File: src/rtl/mul_div_unit.sv
// HI/LO unit for the EX stage: iterative radix-2 multiply/divide, MTHI/MTLO/MFHI/MFLO,
// and pipeline stall generation while a multiply or divide is in flight.
module mul_div_unit #(
  parameter int DATA_WIDTH = 32
) (
  input  logic                  clk,
  input  logic                  rst_n,
  input  logic [5:0]            funct_i,
  input  logic                  valid_i,
  input  logic [DATA_WIDTH-1:0] op_a_i,
  input  logic [DATA_WIDTH-1:0] op_b_i,
  input  logic                  flush_i,
  output logic                  stall_o,
  output logic [DATA_WIDTH-1:0] result_o,
  output logic [DATA_WIDTH-1:0] hi_o,
  output logic [DATA_WIDTH-1:0] lo_o
);

  localparam int W  = DATA_WIDTH;
  localparam int CW = $clog2(W);

  localparam logic [5:0] F_MFHI = 6'h10;
  localparam logic [5:0] F_MTHI = 6'h11;
  localparam logic [5:0] F_MFLO = 6'h12;
  localparam logic [5:0] F_MTLO = 6'h13;

  typedef enum logic [1:0] {
    S_IDLE,
    S_CALC,
    S_FIX
  } state_t;

  state_t          state_q, state_d;
  logic [CW-1:0]   cnt_q;
  logic [W-1:0]    acc_hi_q;   // product upper half / partial remainder
  logic [W-1:0]    acc_lo_q;   // multiplier bits / dividend shifting into quotient
  logic [W-1:0]    opnd_q;     // multiplicand or divisor magnitude
  logic            is_div_q, sa_q, sb_q, dz_q;
  logic [W-1:0]    hi_q, lo_q;

  logic            accept, is_muldiv, start;
  logic            start_div, start_signed, sa_in, sb_in, dz_in;
  logic [W-1:0]    a_mag, b_mag;
  logic [W:0]      mul_sum;
  logic [W:0]      div_shift;
  logic [W-1:0]    div_diff;
  logic            div_ok;
  logic            neg_q, neg_r;
  logic [2*W-1:0]  prod, prod_neg;
  logic [W-1:0]    fix_hi, fix_lo;
  logic            wr_fix;

  // MULT/MULTU/DIV/DIVU occupy 18h..1Bh: bit 1 selects divide, bit 0 selects unsigned.
  assign accept       = valid_i & ~flush_i;
  assign is_muldiv    = (funct_i[5:2] == 4'b0110);
  assign start        = (state_q == S_IDLE) & accept & is_muldiv;
  assign start_div    = funct_i[1];
  assign start_signed = ~funct_i[0];
  assign sa_in        = start_signed & op_a_i[W-1];
  assign sb_in        = start_signed & op_b_i[W-1];
  assign a_mag        = sa_in ? -op_a_i : op_a_i;
  assign b_mag        = sb_in ? -op_b_i : op_b_i;
  assign dz_in        = start_div & (op_b_i == '0);

  assign mul_sum   = {1'b0, acc_hi_q} + (acc_lo_q[0] ? {1'b0, opnd_q} : '0);
  assign div_shift = {acc_hi_q, acc_lo_q[W-1]};
  assign div_ok    = (div_shift >= {1'b0, opnd_q});
  // The true difference is below the divisor whenever it is kept, so W bits suffice.
  assign div_diff  = div_shift[W-1:0] - opnd_q;

  // A zero divisor ran on the raw dividend, so its result is left uncorrected.
  assign neg_q    = (sa_q ^ sb_q) & ~dz_q;
  assign neg_r    = sa_q & ~dz_q;
  assign prod     = {acc_hi_q, acc_lo_q};
  assign prod_neg = -prod;

  always_comb begin
    // NOTE: every output of a combinational block gets a default first; a path that
    // leaves a signal unassigned infers a latch.
    fix_hi = acc_hi_q;
    fix_lo = acc_lo_q;
    if (is_div_q) begin
      if (neg_r) fix_hi = -acc_hi_q;
      if (neg_q) fix_lo = -acc_lo_q;
    end else if (neg_q) begin
      {fix_hi, fix_lo} = prod_neg;
    end
  end

  always_comb begin
    state_d = state_q;
    stall_o = 1'b0;
    wr_fix  = 1'b0;
    unique case (state_q)
      S_IDLE: begin
        if (start) begin
          state_d = S_CALC;
          stall_o = 1'b1;
        end
      end
      S_CALC: begin
        if (flush_i) begin
          state_d = S_IDLE;
        end else begin
          stall_o = 1'b1;
          if (cnt_q == CW'(W - 1)) state_d = S_FIX;
        end
      end
      S_FIX: begin
        state_d = S_IDLE;
        wr_fix  = ~flush_i;
      end
      default: state_d = S_IDLE;
    endcase
  end

  always_ff @(posedge clk or negedge rst_n) begin
    // NOTE: clocked state uses non-blocking assignments so every register samples
    // pre-edge values regardless of statement order.
    if (!rst_n) begin
      state_q <= S_IDLE;
      cnt_q   <= '0;
    end else begin
      state_q <= state_d;
      cnt_q   <= (state_q == S_CALC) ? cnt_q + 1'b1 : '0;
    end
  end

  always_ff @(posedge clk or negedge rst_n) begin
    if (!rst_n) begin
      acc_hi_q <= '0;
      acc_lo_q <= '0;
      opnd_q   <= '0;
      is_div_q <= 1'b0;
      sa_q     <= 1'b0;
      sb_q     <= 1'b0;
      dz_q     <= 1'b0;
    end else if (start) begin
      acc_hi_q <= '0;
      acc_lo_q <= start_div ? (dz_in ? op_a_i : a_mag) : b_mag;
      opnd_q   <= start_div ? b_mag : a_mag;
      is_div_q <= start_div;
      sa_q     <= sa_in;
      sb_q     <= sb_in;
      dz_q     <= dz_in;
    end else if (state_q == S_CALC) begin
      if (is_div_q) begin
        acc_hi_q <= div_ok ? div_diff : div_shift[W-1:0];
        acc_lo_q <= {acc_lo_q[W-2:0], div_ok};
      end else begin
        acc_hi_q <= mul_sum[W:1];
        acc_lo_q <= {mul_sum[0], acc_lo_q[W-1:1]};
      end
    end
  end

  always_ff @(posedge clk or negedge rst_n) begin
    if (!rst_n) begin
      hi_q <= '0;
      lo_q <= '0;
    end else if (wr_fix) begin
      hi_q <= fix_hi;
      lo_q <= fix_lo;
    end else if ((state_q == S_IDLE) && accept) begin
      if (funct_i == F_MTHI) hi_q <= op_a_i;
      if (funct_i == F_MTLO) lo_q <= op_a_i;
    end
  end

  always_comb begin
    result_o = '0;
    if (valid_i && funct_i == F_MFHI) result_o = hi_q;
    if (valid_i && funct_i == F_MFLO) result_o = lo_q;
  end

  assign hi_o = hi_q;
  assign lo_o = lo_q;

endmodule

File: config.mk
export PLATFORM = asap7
export DESIGN_NAME = mul_div_unit
export DESIGN_NICKNAME = d
export VERILOG_FILES = /design/src/rtl/mul_div_unit.sv
export SDC_FILE = /design/constraint.sdc
export NUM_CORES = 1
export LEC_CHECK = 0
export ABC_CLOCK_PERIOD_IN_PS = 1120
export BUFFER_PORTS_ARGS = -buffer_cell BUFx2_ASAP7_75t_R
export CAP_MARGIN = 20
export CORE_ASPECT_RATIO = 1.75
export CORE_MARGIN = 1
export CORE_UTILIZATION = 33
export CORNER = WC
export CTS_BUF_LIST = BUFx8_ASAP7_75t_R
export CTS_CLUSTER_SIZE = 14
export DETAILED_ROUTE_END_ITERATION = 6
export PLACE_DENSITY = 0.54
export SKIP_LAST_GASP = 1
export SLEW_MARGIN = 10
export SYNTH_ARGS = -nofsm -noshare
export SYNTH_HDL_FRONTEND = slang
export SYNTH_SLANG_ARGS = --single-unit
File: constraint.sdc
# times in ps, capacitances in fF
create_clock -name clk -period 1120 [get_ports clk]
set_input_delay 112 -clock clk [delete_from_list [all_inputs] [get_ports clk]]
set_output_delay 112 -clock clk [all_outputs]
set_load 2 [all_outputs]
== Word-level counts from Yosys, hierarchy flattened ==
Cells that the tools add are included.
Storage, ports and cells
  output and inout port bits: 97
  bits in registers: 171
Cells by class
  magnitude comparators: 1
  multiplexer cells: 36
  add/subtract/negate cells: 8
  bitwise operators: 12
  equal/unequal tests: 10
  reductions and logical operators: 12
Operators with widths (count)
  $mux 32: 27
  $neg 32->32: 4
  $neg 64->64: 1
  $add 32x32->33: 1
  $ge 33x32->1: 1
  $logic_not 32->1: 1
  $sub 32x32->32: 1
  $eq 6x5->1 const B: 4
  $and 1x1->1: 8
  $reduce_bool 2->1: 4
  $mux 2: 3
  $reduce_and 2->1: 3
  $add 5x1->5 const B: 1
  $eq 5x5->1 const B: 1
  $mux 5: 1
  $eq 4x3->1 const B: 1
  $pmux 2 s2: 1
  $logic_and 1x1->1: 3
  $mux 1: 3
  $ne 3x3->1 const B: 1
  $not 1->1: 3
  $eq 2x1->1 const B: 1
  $eq 2x2->1 const B: 1
  $logic_not 2->1: 1
  3 further kinds: 3

== Logic depth before layout (Yosys ltp) ==
Gate-level depths: netlist of the first run.
  word-level depth: 6
  gate-level depth with buffers: 17

== Least setup slack after synthesis of the first run ==
Ideal clock, no wire load.
  path type: register -> register
  start point: register acc_lo_q[0]
  end point: register acc_hi_q[29]
  path slack: 195.6 ps
  period minus slack after synthesis: 924.4 ps
  data arrival time: 889.7 ps
  cell stages (with the launch flop): 18
  buffers on the path: 6
  library setup time: 34.7 ps
  cell sequence: DFFASRHQNx1 BUFx2 BUFx2 BUFx2 BUFx2 BUFx2 BUFx2 OR3x1 FAx1 OA211x2 OR4x1 AO31x2 AND3x1 OA21x2 AO21x1 XOR2x2 AO32x1 AO21x1
On the way
  longest elaborated chain between the ends: 5
RTL lines
  start: declaration: RTL line 36  | logic [W-1:0] acc_lo_q;
  start signal: assignment: RTL line 140  | acc_lo_q <= start_div ? (dz_in ? op_a_i : a_mag) : b_mag;
  start signal: assignment: RTL line 149  | acc_lo_q <= {acc_lo_q[W-2:0], div_ok};
  start signal: assignment: RTL line 152  | acc_lo_q <= {mul_sum[0], acc_lo_q[W-1:1]};
  $mux 32: RTL line 65  | assign mul_sum = {1'b0, acc_hi_q} + (acc_lo_q[0] ? {1'b0, opnd_q} : '0);
  $add 32x32->33: RTL line 65
  $mux 32: RTL line 147  | if (is_div_q) begin
  $mux 32: RTL line 146  | end else if (state_q == S_CALC) begin
  $mux 32: RTL line 138  | end else if (start) begin
  end signal: assignment: RTL line 148  | acc_hi_q <= div_ok ? div_diff : div_shift[W-1:0];
  end signal: assignment: RTL line 151  | acc_hi_q <= mul_sum[W:1];
  end: declaration: RTL line 35  | logic [W-1:0] acc_hi_q;
Every way passes these cells. The select of a mux whose other input is x is not followed.
A chain may end at the register's enable or synchronous reset.

== Worst setup path in the final report of the first run ==
  start point: register acc_lo_q[0]
  end point: register acc_hi_q[28]
Same word-level chain as after synthesis.

==> reports/qor.yml, run 1 <==
fin_setup_tns_ps: 0
fin_nets: 2651
cts.htree.levels: 4
critical_path_start_type: "register"
finalCritPeriodShare_pct: 75.40
setup-violations-final: 0
crit_path_max_fanout: 45
cts.sink_count: 171
place_congestion: 0.6273
grt_pass1_wl_um: 14110
clk_transition_reported_paths_ps: 28
drt.antenna.violating_nets: 0
relSlewSlack_pct: 13.48
postSynth.asyncResetShare_pct: 100.0
drc: 0
wl_m4_um: 703
cts-root-to-sink-buffers: 2
timing.critical_path.slowest_cell_delay_ps: 123
final_skew_ps: 8.332
core_region_area_um2: 869.2
total_leakage_power_nw: 3358
setup.worst_path.class: "reg -> reg"
drv_slew: 0
groute.usage.overall_pct: 11.75
synthesis.area_per_instance_um2: 0.1224
kind_of_end_point_of_the_critical_path: "register"
synth_warnings: 1
gr-usage-m3_pct: 28.56
cts_setup_buffers: 0
routed-via-count: 24430
run_status: "complete, no violations"
area.growth.synth_to_final_pct: 7.924
hold_viol: 0
maximum_number_of_pins_on_one_net_before_global_route_repair: 84
wl_m3_um: 5796
grt_setup_unrepaired: "no"
timing.final.ws_setup_ps: 275.6
power-per-cell-area_mw_per_mm2: 4129
fmax_mhz: 1184
number_of_placed_i_o_pins: 171
via_per_inst: 8.496
drt_first_iter_violations: 566
synth_cell_type_count: 43
chipWidth_um: 24.40
hpwlAfterDp_um: 7725
detail_route.first_pass.iterations: 4
die_height_um: 41.20
cp_data_arrival_time_ps: 918
final_util_pct: 35.98
post_cts_hold_buffer_count: 0
cts.repair.resized: 0
detail_route.wirelength_um: 10000
transition_time_at_the_pin_with_the_least_slew_margin_ps: 276.9
m2_demand_to_capacity_share_in_global_routing_pct: 21.44
grt_pass1_vias: 21850
layout_min_cycle_time_ps: 844.4
global_route.peak_usage_layer: "M3"
initial_utilization_pct: 33.34
die_area_mm2: 0.001005
grt.m4_usage_pct: 2.129
cell_at_the_root_of_the_clock_tree: "BUFx8_ASAP7_75t_R"
cts_inserted_buffers: 17
syn-instance-count: 2367
hp-class: "in -> async"
insertion_delay_ps: 103
path_cells: "BUFx5 -> INVx2 -> OA211x2 -> AO22x1 -> AO22x1 -> AO221x1 -> AND5x1 -> OR3x1 -> XOR2x2 -> AO221x1"
route.layer.m2.wl_um: 3035
port_buffers: 170
dp_worst_setup_slack_ps: 190.9
syn_area_um2: 289.8
ys_seq_area_share_pct: 22.37
ir_worst_vdd_uv: 1219
placementRows: 144
insertedDiodeCount: 0
grt_remaining_overflow: 0
timing.max_cap.violations: 0
critPathSlowestCell: "INVx2_ASAP7_75t_R"
final_layout_size_suffix_gt1_share_pct: 41.36
ys_dominant_reg_cell: "DFFASRHQNx1_ASAP7_75t_R"
postSynthRegisterBits: 171
routedWlPerCell_um: 3.478
tritoncts: "built"
required_time_worst_endpoint_ps: 1194
## state kept, by name, indices dropped and copies added, names as in the netlist
signal and cells:
sa_q 1, cnt_q 5, is_div_q 1, sb_q 1, hi_o 32, lo_o 32, acc_lo_q 32, dz_q 1
opnd_q 32, acc_hi_q 32, state_q 2
## worst max-delay path: cells and delay by family (launching register included)
kind | cells | cell delay [ps]
AOI/OAI and AO/OA | 5 | 338
xor gates and xnor gates | 1 | 53
buffers and inverters | 2 | 205
DFF | 1 | 96
and+or+nand+nor | 2 | 104
## worst paths after layout
path	startpoint	end	slack (ps)	depth (start not counted)
setup / recovery	acc_lo_q[0]$_DFFE_PN0P_	acc_hi_q[28]$_DFFE_PN0P_	276	10
max in group asynchronous	rst_n	lo_o[17]$_DFFE_PN0P_	852	2
min in group clk	flush_i	state_q[1]$_DFFE_PN0P_	40	3
setup reg to reg	acc_lo_q[0]$_DFFE_PN0P_	acc_hi_q[28]$_DFFE_PN0P_	276	10
hold reg to reg	cnt_q[4]$_DFF_PN0_	cnt_q[4]$_DFF_PN0_	103	2
hold / removal	rst_n	cnt_q[3]$_DFF_PN0_	19	1
## power breakdown
group | switching, W | internal (W)
registers | 0.0000937 | 0.000178
logic | 0.000421 | 0.000485
clock network | 0.0000611 | 0.0000495
## cell type report
class	instances	area [um^2]
Fill cell	4313	556.4
Timing Repair Buffer	218	16.65
Clock inverter	12	1.720
Clock buffer	19	3.324
Tie cell	171	7.480
Multi-Input combinational cell	1834	203.2
Inverter	162	7.159
Tap cell	288	8.398
Sequential cell	171	64.82
## layout by cell type, fill, tap and decap left out, types with 24 or more instances in the layout
master	count
AND2x2_ASAP7_75t_R	164
AND3x1_ASAP7_75t_R	104
AND4x1_ASAP7_75t_R	37
AO21x1_ASAP7_75t_R	273
AO221x1_ASAP7_75t_R	36
AO22x1_ASAP7_75t_R	25
AO32x1_ASAP7_75t_R	42
AOI21x1_ASAP7_75t_R	79
BUFx2_ASAP7_75t_R	198
DFFASRHQNx1_ASAP7_75t_R	171
INVx1_ASAP7_75t_R	158
MAJx2_ASAP7_75t_R	24
NAND2x1_ASAP7_75t_R	152
NOR2x1_ASAP7_75t_R	79
OA211x2_ASAP7_75t_R	129
OA21x2_ASAP7_75t_R	120
OAI21x1_ASAP7_75t_R	28
OAI22x1_ASAP7_75t_R	47
OR2x2_ASAP7_75t_R	72
OR3x1_ASAP7_75t_R	65
TIEHIx1_ASAP7_75t_R	171
XNOR2x2_ASAP7_75t_R	224
XOR2x2_ASAP7_75t_R	60
## through the flow
stage | power (W) | instance area, um^2 | instances | hold WS (ps)
after floorplan | 0.001028 | 297.2 | 2537 | 83.75
after global placement | 0.001168 | 307.7 | 2844 | 101.7
after detailed placement | 0.001170 | 307.7 | 2844 | 103.0
after CTS | 0.001283 | 312.8 | 2875 | 21.26
after global routing | 0.001327 | 312.8 | 2875 | 14.21
final | 0.001291 | 312.8 | 2875 | 19.45
## cells by family after synthesis
family                     count (synthesis)  synth area share [%]
other                                      1               0.01509
AOI/OAI and AO/OA                        815                 31.19
and+or+nand+nor                          708                 21.93
DFF                                      171                 22.37
xor gates and xnor gates                 285                 15.78
adders and majority gates                 26                 1.228
buffers and inverters                    361                 7.496
## metal layers
layer / part of all wire [%] / up-vias
M2: 30 / 14070
M3: 58 / 1574
M7: 0 / -
M6: 0 / 0
M1: - / 8558
M5: 4.7 / 0
M4: 7.0 / 222
## synth_stat cells (all sizes together), types with 2 or more instances
cell type	instances	area, um^2
AOI22	4	0.5832
AO31	5	1.166
OR2	72	6.299
FA	2	0.4082
XNOR2	225	36.10
OAI21	28	3.266
OA211	129	15.05
AO21	273	23.88
AO211	2	0.4666
AOI21	79	9.215
AND3	104	9.098
AND2	164	14.35
AND4	37	3.776
NOR3	2	0.3208
NOR2	79	6.911
OA21	120	12.25
OAI22	47	6.853
AOI211	8	1.400
OR5	4	0.4666
XOR2	60	9.623
BUF	199	14.59
AND5	11	1.283
AO22	25	3.281
OA31	2	0.4374
INV	162	7.130
OR3	65	5.686
DFFASRHQN	171	64.82
AO221	36	5.249
AO32	42	4.899
OA222	6	1.050
NAND2	152	13.30
OR4	14	1.429
OA22	7	1.021
MAJ	24	3.149
NAND3	4	0.6415
No activity file was read; power rests on OpenSTA's default activity.
==> run 2: changes to the inputs <==
--- a/config.mk
+++ b/config.mk
@@ -5,7 +5,7 @@
 export SDC_FILE = /design/constraint.sdc
 export NUM_CORES = 1
 export LEC_CHECK = 0
-export ABC_CLOCK_PERIOD_IN_PS = 1120
+export ABC_CLOCK_PERIOD_IN_PS = 820
 export BUFFER_PORTS_ARGS = -buffer_cell BUFx2_ASAP7_75t_R
 export CAP_MARGIN = 20
 export CORE_ASPECT_RATIO = 1.75
==> constraint.sdc (replaced) <==
# times in ps, capacitances in fF
create_clock -name clk -period 820 [get_ports clk]
set_input_delay 82 -clock clk [delete_from_list [all_inputs] [get_ports clk]]
set_output_delay 82 -clock clk [all_outputs]
set_load 2 [all_outputs]
==> run 2 against run 1 <==
Critical path type unchanged. Register-to-register slack worse by 230 ps. Total power up 39%. Largest cell class unchanged. Die area unchanged. Clock skew up 0.30 ps. Hold slack better by 7.4 ps. Critical endpoint unchanged. Sequential power up 17%. Clock power up 32%.
==> reports/qor.yml, run 2 (synthesis results as in run 1) <==
run_status: "complete, no violations"
via_per_inst: 8.397  # -1.2%
cts_setup_buffers: 0  # unchanged
place_congestion: 0.6144  # -2.1%
mostFrequentLayoutCells: "280 x BUFx2_ASAP7_75t_R, 273 x AO21x1_ASAP7_75t_R, 224 x XNOR2x2_ASAP7_75t_R"
maximum_number_of_pins_on_one_net_before_global_route_repair: 84  # unchanged
hold_viol: 0  # unchanged
setup-violations-final: 0  # unchanged
timing.max_cap.violations: 0  # unchanged
grt_setup_unrepaired: "no"
ir_worst_vdd_uv: 1579  # +30%
reg2regPathDepth: 11  # +1
timing.reg2reg.setup_slack_ps: 50  # -225 ps
crit_path_end: "acc_hi_q[28]$_DFFE_PN0P_"
number_of_placed_i_o_pins: 171  # unchanged
required_time_worst_endpoint_ps: 894  # -299 ps
critical_path_start_type: "register"
layout_commonest_cell: "BUFx2_ASAP7_75t_R"
grt_pass1_wl_um: 14140  # +0.19%
drc: 0  # unchanged
area.growth.synth_to_final_pct: 10.52
wl_m4_um: 651  # -7.4%
cell_at_the_root_of_the_clock_tree: "BUFx8_ASAP7_75t_R"
total_leakage_power_nw: 3516  # +4.7%
combPwrFrac_pct: 74.1  # +3.7 points
switching_share_pct: 44.35  # -0.24 points
final_cells: 2973  # +3.4%
hpwlAfterDp_um: 8037  # +4.0%
dpl.cell_count: 2935  # +3.2%
drt.antenna.violating_nets: 0  # unchanged
tritoncts: "built"
drv_slew: 0  # unchanged
crit_path_max_fanout: 34  # -24%
cp_data_arrival_time_ps: 844  # -74 ps
core_region_area_um2: 869.2  # unchanged
hp-class: "in -> async"
routed-via-count: 24960  # +2.2%
sequentialPowerShare_pct: 17.7  # -3.3 points
detail_route.wirelength_um: 10100  # +1.0%
grt_pass1_vias: 22300  # +2.0%
power-per-cell-area_mw_per_mm2: 5607  # +36%
placementRows: 144  # unchanged
fin_setup_tns_ps: 0  # unchanged
drt_first_iter_violations: 516  # -8.8%
die_height_um: 41.20  # unchanged
final_layout_size_suffix_gt1_share_pct: 43.39  # +2.0 points
p_sw_w: 0.0007964  # +38%
port_buffers: 170  # unchanged
kind_of_end_point_of_the_critical_path: "register"
finalCritPeriodShare_pct: 93.85  # +18 points
fmax_mhz: 1299  # +9.7%
wl_m3_um: 5847  # +0.88%
reg_to_reg_start: "acc_lo_q[0]$_DFFE_PN0P_"
insertedDiodeCount: 0  # unchanged
cellInternalPower_w: 0.0009960  # +40%
final_skew_ps: 8.629  # +0.2973 ps
cts.sink_count: 171  # unchanged
die_area_mm2: 0.001005  # unchanged
clk_transition_reported_paths_ps: 30  # about the same
fin_nets: 2748  # +3.7%
layout_min_cycle_time_ps: 769.6  # -74.87 ps
relSlewSlack_pct: 29.04  # +16 points
clkPwrFrac_pct: 8.2  # -0.4 points
critical_path.startpoint: "acc_lo_q[0]$_DFFE_PN0P_"
cts.htree.levels: 4  # unchanged
design_area_um2: 320.3  # +2.4%
cts-root-to-sink-buffers: 2  # unchanged
detail_route.first_pass.iterations: 4  # unchanged
groute.usage.overall_pct: 11.80  # +0.053 points
initial_utilization_pct: 33.34  # unchanged
worst_r2r_endpoint: "acc_hi_q[28]$_DFFE_PN0P_"
chipWidth_um: 24.40  # unchanged
transition_time_at_the_pin_with_the_least_slew_margin_ps: 227.1  # -49.80 ps
routedWlPerCell_um: 3.397  # -2.3%
route.layer.m2.wl_um: 3126  # +3.0%
cts_inserted_buffers: 17  # unchanged
insertion_delay_ps: 103  # about the same
grt_remaining_overflow: 0  # unchanged
placed_cell_area_um2: 315.2  # +2.4%
setup.worst_path.class: "reg -> reg"
run 2: cell types whose count changed in the layout (fill, tap and decap cells not counted), sizes merged:
cell     delta
INV         +3
BUF        +97
CKINVDC     -2
run 2: worst min-delay path by stage:
stage / from / endpoint / slack, ps / depth (start not counted)
finish: rst_n / hi_o[23]$_DFFE_PN0P_ / 27 / 3
global route: rst_n / hi_o[23]$_DFFE_PN0P_ / 19 / 3
CTS: funct_i[3] / state_q[0]$_DFFE_PN0P_ / 21 / 2
detailed placement: rst_n / lo_o[25]$_DFFE_PN0P_ / 100 / 1
global placement: cnt_q[4]$_DFF_PN0_ / cnt_q[4]$_DFF_PN0_ / 101 / 2
floorplan: rst_n / acc_hi_q[0]$_DFFE_PN0P_ / 54 / 0
run 2: per-layer routing:
metal	vias up	part of all wire (%)	global-route usage (%)
M7	-	0	0
M1	8753	-	-
M6	2	0	0
M3	1544	58	28.77
M4	233	6.4	1.764
M5	2	4.7	4.004
M2	14430	31	21.77
run 2: power groups by stage:
| stage | registers (W) | logic, W | clock network, W |
|---|---|---|---|
| after floorplan | 0.000290 | 0.00111 | 0 |
| after global placement | 0.000321 | 0.00131 | 0 |
| after detailed placement | 0.000321 | 0.00131 | 0 |
| after CTS | 0.000317 | 0.00132 | 0.000147 |
| after global routing | 0.000323 | 0.00137 | 0.000152 |
| final | 0.000319 | 0.00133 | 0.000146 |
run 2: final cells by class:
type	instances	area, um^2
fill	4401	548.9
multi-input combinational	1834	203.2
sequential	171	64.82
timing repair buffer	315	24.76
tap	288	8.398
tie	171	7.480
inverter	162	7.159
clock buffer	19	3.324
clock inverter	13	1.152
run 2: critical path, stage by stage (launching register included):
cell                     delay, ps
DFFASRHQNx1_ASAP7_75t_R         95
BUFx6f_ASAP7_75t_R              49
BUFx3_ASAP7_75t_R              100
NOR2x1_ASAP7_75t_R              42
XNOR2x2_ASAP7_75t_R             54
AO32x1_ASAP7_75t_R              56
AO22x1_ASAP7_75t_R              56
AO221x1_ASAP7_75t_R             72
AND5x1_ASAP7_75t_R              55
OR3x1_ASAP7_75t_R               48
XOR2x2_ASAP7_75t_R              51
AO221x1_ASAP7_75t_R             39
run 2: timing repair:
action                    in CTS  in global routing
hold endpoints to repair      26                  0
hold buffers                   4                  0
gates resized for setup        0                  0
run 2: through the flow:
stage	hold slack [ps]	util [%]	setup WS [ps]	power [W]
2_1_floorplan	53.75	-	1.190	0.001405
3_3_place_gp	101.1	36.26	17.31	0.001629
3_5_place_dp	99.53	36.26	17.39	0.001633
4_1_cts	20.70	36.81	64.08	0.001783
5_1_grt	19.06	36.85	46.58	0.001845
6_report	26.83	36.85	50.43	0.001796
==> run 3: changes to the inputs <==
--- a/config.mk
+++ b/config.mk
@@ -6,7 +6,6 @@
 export NUM_CORES = 1
 export LEC_CHECK = 0
 export ABC_CLOCK_PERIOD_IN_PS = 820
-export BUFFER_PORTS_ARGS = -buffer_cell BUFx2_ASAP7_75t_R
 export CAP_MARGIN = 20
 export CORE_ASPECT_RATIO = 1.75
 export CORE_MARGIN = 1
@@ -15,7 +14,8 @@
 export CTS_BUF_LIST = BUFx8_ASAP7_75t_R
 export CTS_CLUSTER_SIZE = 14
 export DETAILED_ROUTE_END_ITERATION = 6
-export PLACE_DENSITY = 0.54
+export DONT_BUFFER_PORTS = 1
+export PLACE_DENSITY = 0.52
 export SKIP_LAST_GASP = 1
 export SLEW_MARGIN = 10
 export SYNTH_ARGS = -nofsm -noshare
==> run 3 against run 2 <==
Sequential power barely moved. Register-to-register slack barely moved. Combinational power barely moved. Clock skew hardly changed. Fmax barely moved. Final cell count down 6.0%. Hold slack lost 16 ps. Flip-flop and latch count unchanged.
==> reports/qor.yml, run 3 (synthesis results as in run 1) <==
final_cells: 2795  # -6.0%
cell_at_the_root_of_the_clock_tree: "BUFx8_ASAP7_75t_R"
insertion_delay_ps: 103  # about the same
clk_transition_reported_paths_ps: 32  # +2 ps
port_buffers: 0  # -100%
timing.max_cap.violations: 0  # unchanged
dpl.cell_count: 2754  # -6.2%
insertedDiodeCount: 0  # unchanged
cpMostUsedCell: "AND4x1_ASAP7_75t_R"
cp_data_arrival_time_ps: 833  # -10 ps
critical_path.startpoint: "acc_lo_q[2]$_DFFE_PN0P_"
hold_viol: 0  # unchanged
setup.worst_path.class: "reg -> reg"
finalCritPeriodShare_pct: 93.85  # about the same
setup-violations-final: 0  # unchanged
worst_r2r_endpoint: "hi_o[25]$_DFFE_PN0P_"
fillers: 4257  # -3.3%
timing.reg2reg.setup_slack_ps: 50  # about the same
via_per_inst: 8.696  # +3.6%
chipWidth_um: 24.40  # unchanged
core_region_area_um2: 869.2  # unchanged
drv_slew: 0  # unchanged
reg_to_reg_start: "acc_lo_q[2]$_DFFE_PN0P_"
die_height_um: 41.20  # unchanged
place_congestion: 0.6545  # +6.5%
grt_setup_unrepaired: "no"
drc: 0  # unchanged
grt_remaining_overflow: 0  # unchanged
hpwlAfterDp_um: 7887  # -1.9%
routed-via-count: 24310  # -2.6%
die_area_mm2: 0.001005  # unchanged
cts.sink_count: 171  # unchanged
cts.htree.levels: 4  # unchanged
maximum_number_of_pins_on_one_net_before_global_route_repair: 172  # +100%
critPathSlowestCell: "DFFASRHQNx1_ASAP7_75t_R"
power-per-cell-area_mw_per_mm2: 5767  # +2.9%
routedWlPerCell_um: 3.593  # +5.8%
post_cts_hold_buffer_count: 4  # unchanged
fin_nets: 2570  # -6.5%
detail_route.wirelength_um: 10040  # -0.57%
reg2regPathDepth: 10  # -1
worst-path-stages: 10  # -1
drt_first_iter_violations: 610  # +18%
cts_inserted_buffers: 17  # unchanged
mostFrequentLayoutCells: "273 x AO21x1_ASAP7_75t_R, 224 x XNOR2x2_ASAP7_75t_R, 171 x DFFASRHQNx1_ASAP7_75t_R, 171 x TIEHIx1_ASAP7_75t_R, 164 x AND2x2_ASAP7_75t_R"
required_time_worst_endpoint_ps: 884  # -10 ps
fin_worst_hold_slack_ps: 10.36  # -16.46 ps
fmax_mhz: 1299  # about the same
ir_worst_vdd_uv: 1679  # +6.3%
cts_setup_buffers: 0  # unchanged
cts-root-to-sink-buffers: 2  # unchanged
initial_utilization_pct: 33.34  # unchanged
transition_time_at_the_pin_with_the_least_slew_margin_ps: 272.7  # +45.64 ps
area.growth.synth_to_final_pct: 6.449
total_leakage_power_nw: 3308  # -5.9%
number_of_placed_i_o_pins: 171  # unchanged
layout_min_cycle_time_ps: 769.6  # +0.005200 ps
grt_pass1_wl_um: 14010  # -0.91%
critical_path_start_type: "register"
tritoncts: "built"
fin_setup_tns_ps: 0  # unchanged
grt_pass1_vias: 21600  # -3.1%
placementRows: 144  # unchanged
drt.antenna.violating_nets: 0  # unchanged
layout_commonest_cell: "AO21x1_ASAP7_75t_R"
detail_route.first_pass.iterations: 4  # unchanged
run_status: "complete, no violations"
design_area_um2: 308.5  # -3.7%
final_skew_ps: 8.611  # -0.01795 ps
timing.critical_path.max_delay_family: "simple AND/OR/NAND/NOR gates"
crit_path_end: "hi_o[25]$_DFFE_PN0P_"
crit_path_max_fanout: 6  # -82%
placed_cell_area_um2: 301.5  # -4.3%
timing.final.ws_setup_ps: 50.43  # -0.005200 ps
timing.critical_path.slowest_cell_delay_ps: 119  # +19 ps
critical_path_buf_inv_count: 0  # -2
final_layout_size_suffix_gt1_share_pct: 39.49  # -3.9 points
dp_worst_setup_slack_ps: 45.79  # +28.41 ps
path_cells: "AND5x1 -> AND5x1 -> AND4x1 -> AND4x1 -> AND4x1 -> AO21x1 -> AND2x2 -> AO21x1 -> XNOR2x2 -> AOI21x1"
relSlewSlack_pct: 14.78  # -14 points
hp-class: "in -> reg"
kind_of_end_point_of_the_critical_path: "register"
groute.usage.overall_pct: 11.74  # -0.061 points
## run 3: changes by cell type in the layout (fill, tap and decap cells not counted), moves of 2 or more
cell | before | now
BUFx24_ASAP7_75t_R | 0 | 3
INVx6_ASAP7_75t_R | 0 | 3
BUFx6f_ASAP7_75t_R | 14 | 10
BUFx2_ASAP7_75t_R | 280 | 108
CKINVDCx5p33_ASAP7_75t_R | 0 | 2
BUFx5_ASAP7_75t_R | 8 | 4
INVx1_ASAP7_75t_R | 161 | 158
BUFx8_ASAP7_75t_R | 20 | 18
INVx5_ASAP7_75t_R | 1 | 3
## run 3: worst min-delay path by stage
stage / startpoint / to / cells past startpoint
2_1_floorplan: rst_n / acc_hi_q[0]$_DFFE_PN0P_ / 0
3_5_place_dp: rst_n / acc_lo_q[24]$_DFFE_PN0P_ / 0
4_1_cts: flush_i / state_q[0]$_DFFE_PN0P_ / 2
5_1_grt: flush_i / state_q[0]$_DFFE_PN0P_ / 2
6_report: op_a_i[30] / lo_o[30]$_DFFE_PN0P_ / 3
3_3_place_gp: rst_n / lo_o[25]$_DFFE_PN0P_ / 0
## run 3: metal layers
metal	GRT usage, %	vias to the layer above	wire (um)
M1	-	8397	-
M2	21.35	14040	3071
M3	28.10	1608	5679
M4	2.148	257	709
M5	4.606	2	580
M6	0	0	0
M7	0.005459	-	0
## run 3: final cells by class
cell class	instances	area, um^2	area share, %
clock buffer	18	3.149	1.021
clock inverter	14	1.997	0.6475
inverter	162	7.159	2.321
multi-input combinational	1834	203.2	65.87
sequential	171	64.82	21.01
tap	288	8.398	2.722
tie	171	7.480	2.425
timing repair buffer	137	12.28	3.979
## run 3: per-stage QoR
stage / total power (W) / util, %
3_3_place_gp: 0.001607 / 34.68
4_1_cts: 0.001767 / 35.32
6_report: 0.001779 / 35.49
2_1_floorplan: 0.001405 / -
3_5_place_dp: 0.001607 / 34.68
5_1_grt: 0.001831 / 35.49
## run 3: report_power, final
part | internal [W] | total [W] | switching (W) | leakage, nW
Clock | 0.0000663 | 0.000152 | 0.0000859 | 82.2
Sequential | 0.000242 | 0.000320 | 0.0000770 | 412
Combinational | 0.000677 | 0.00131 | 0.000627 | 2810
## run 3: worst min-delay path: stages
cell	delay [ps]
NAND2x1_ASAP7_75t_R	12
OA211x2_ASAP7_75t_R	34
AOI21x1_ASAP7_75t_R	12
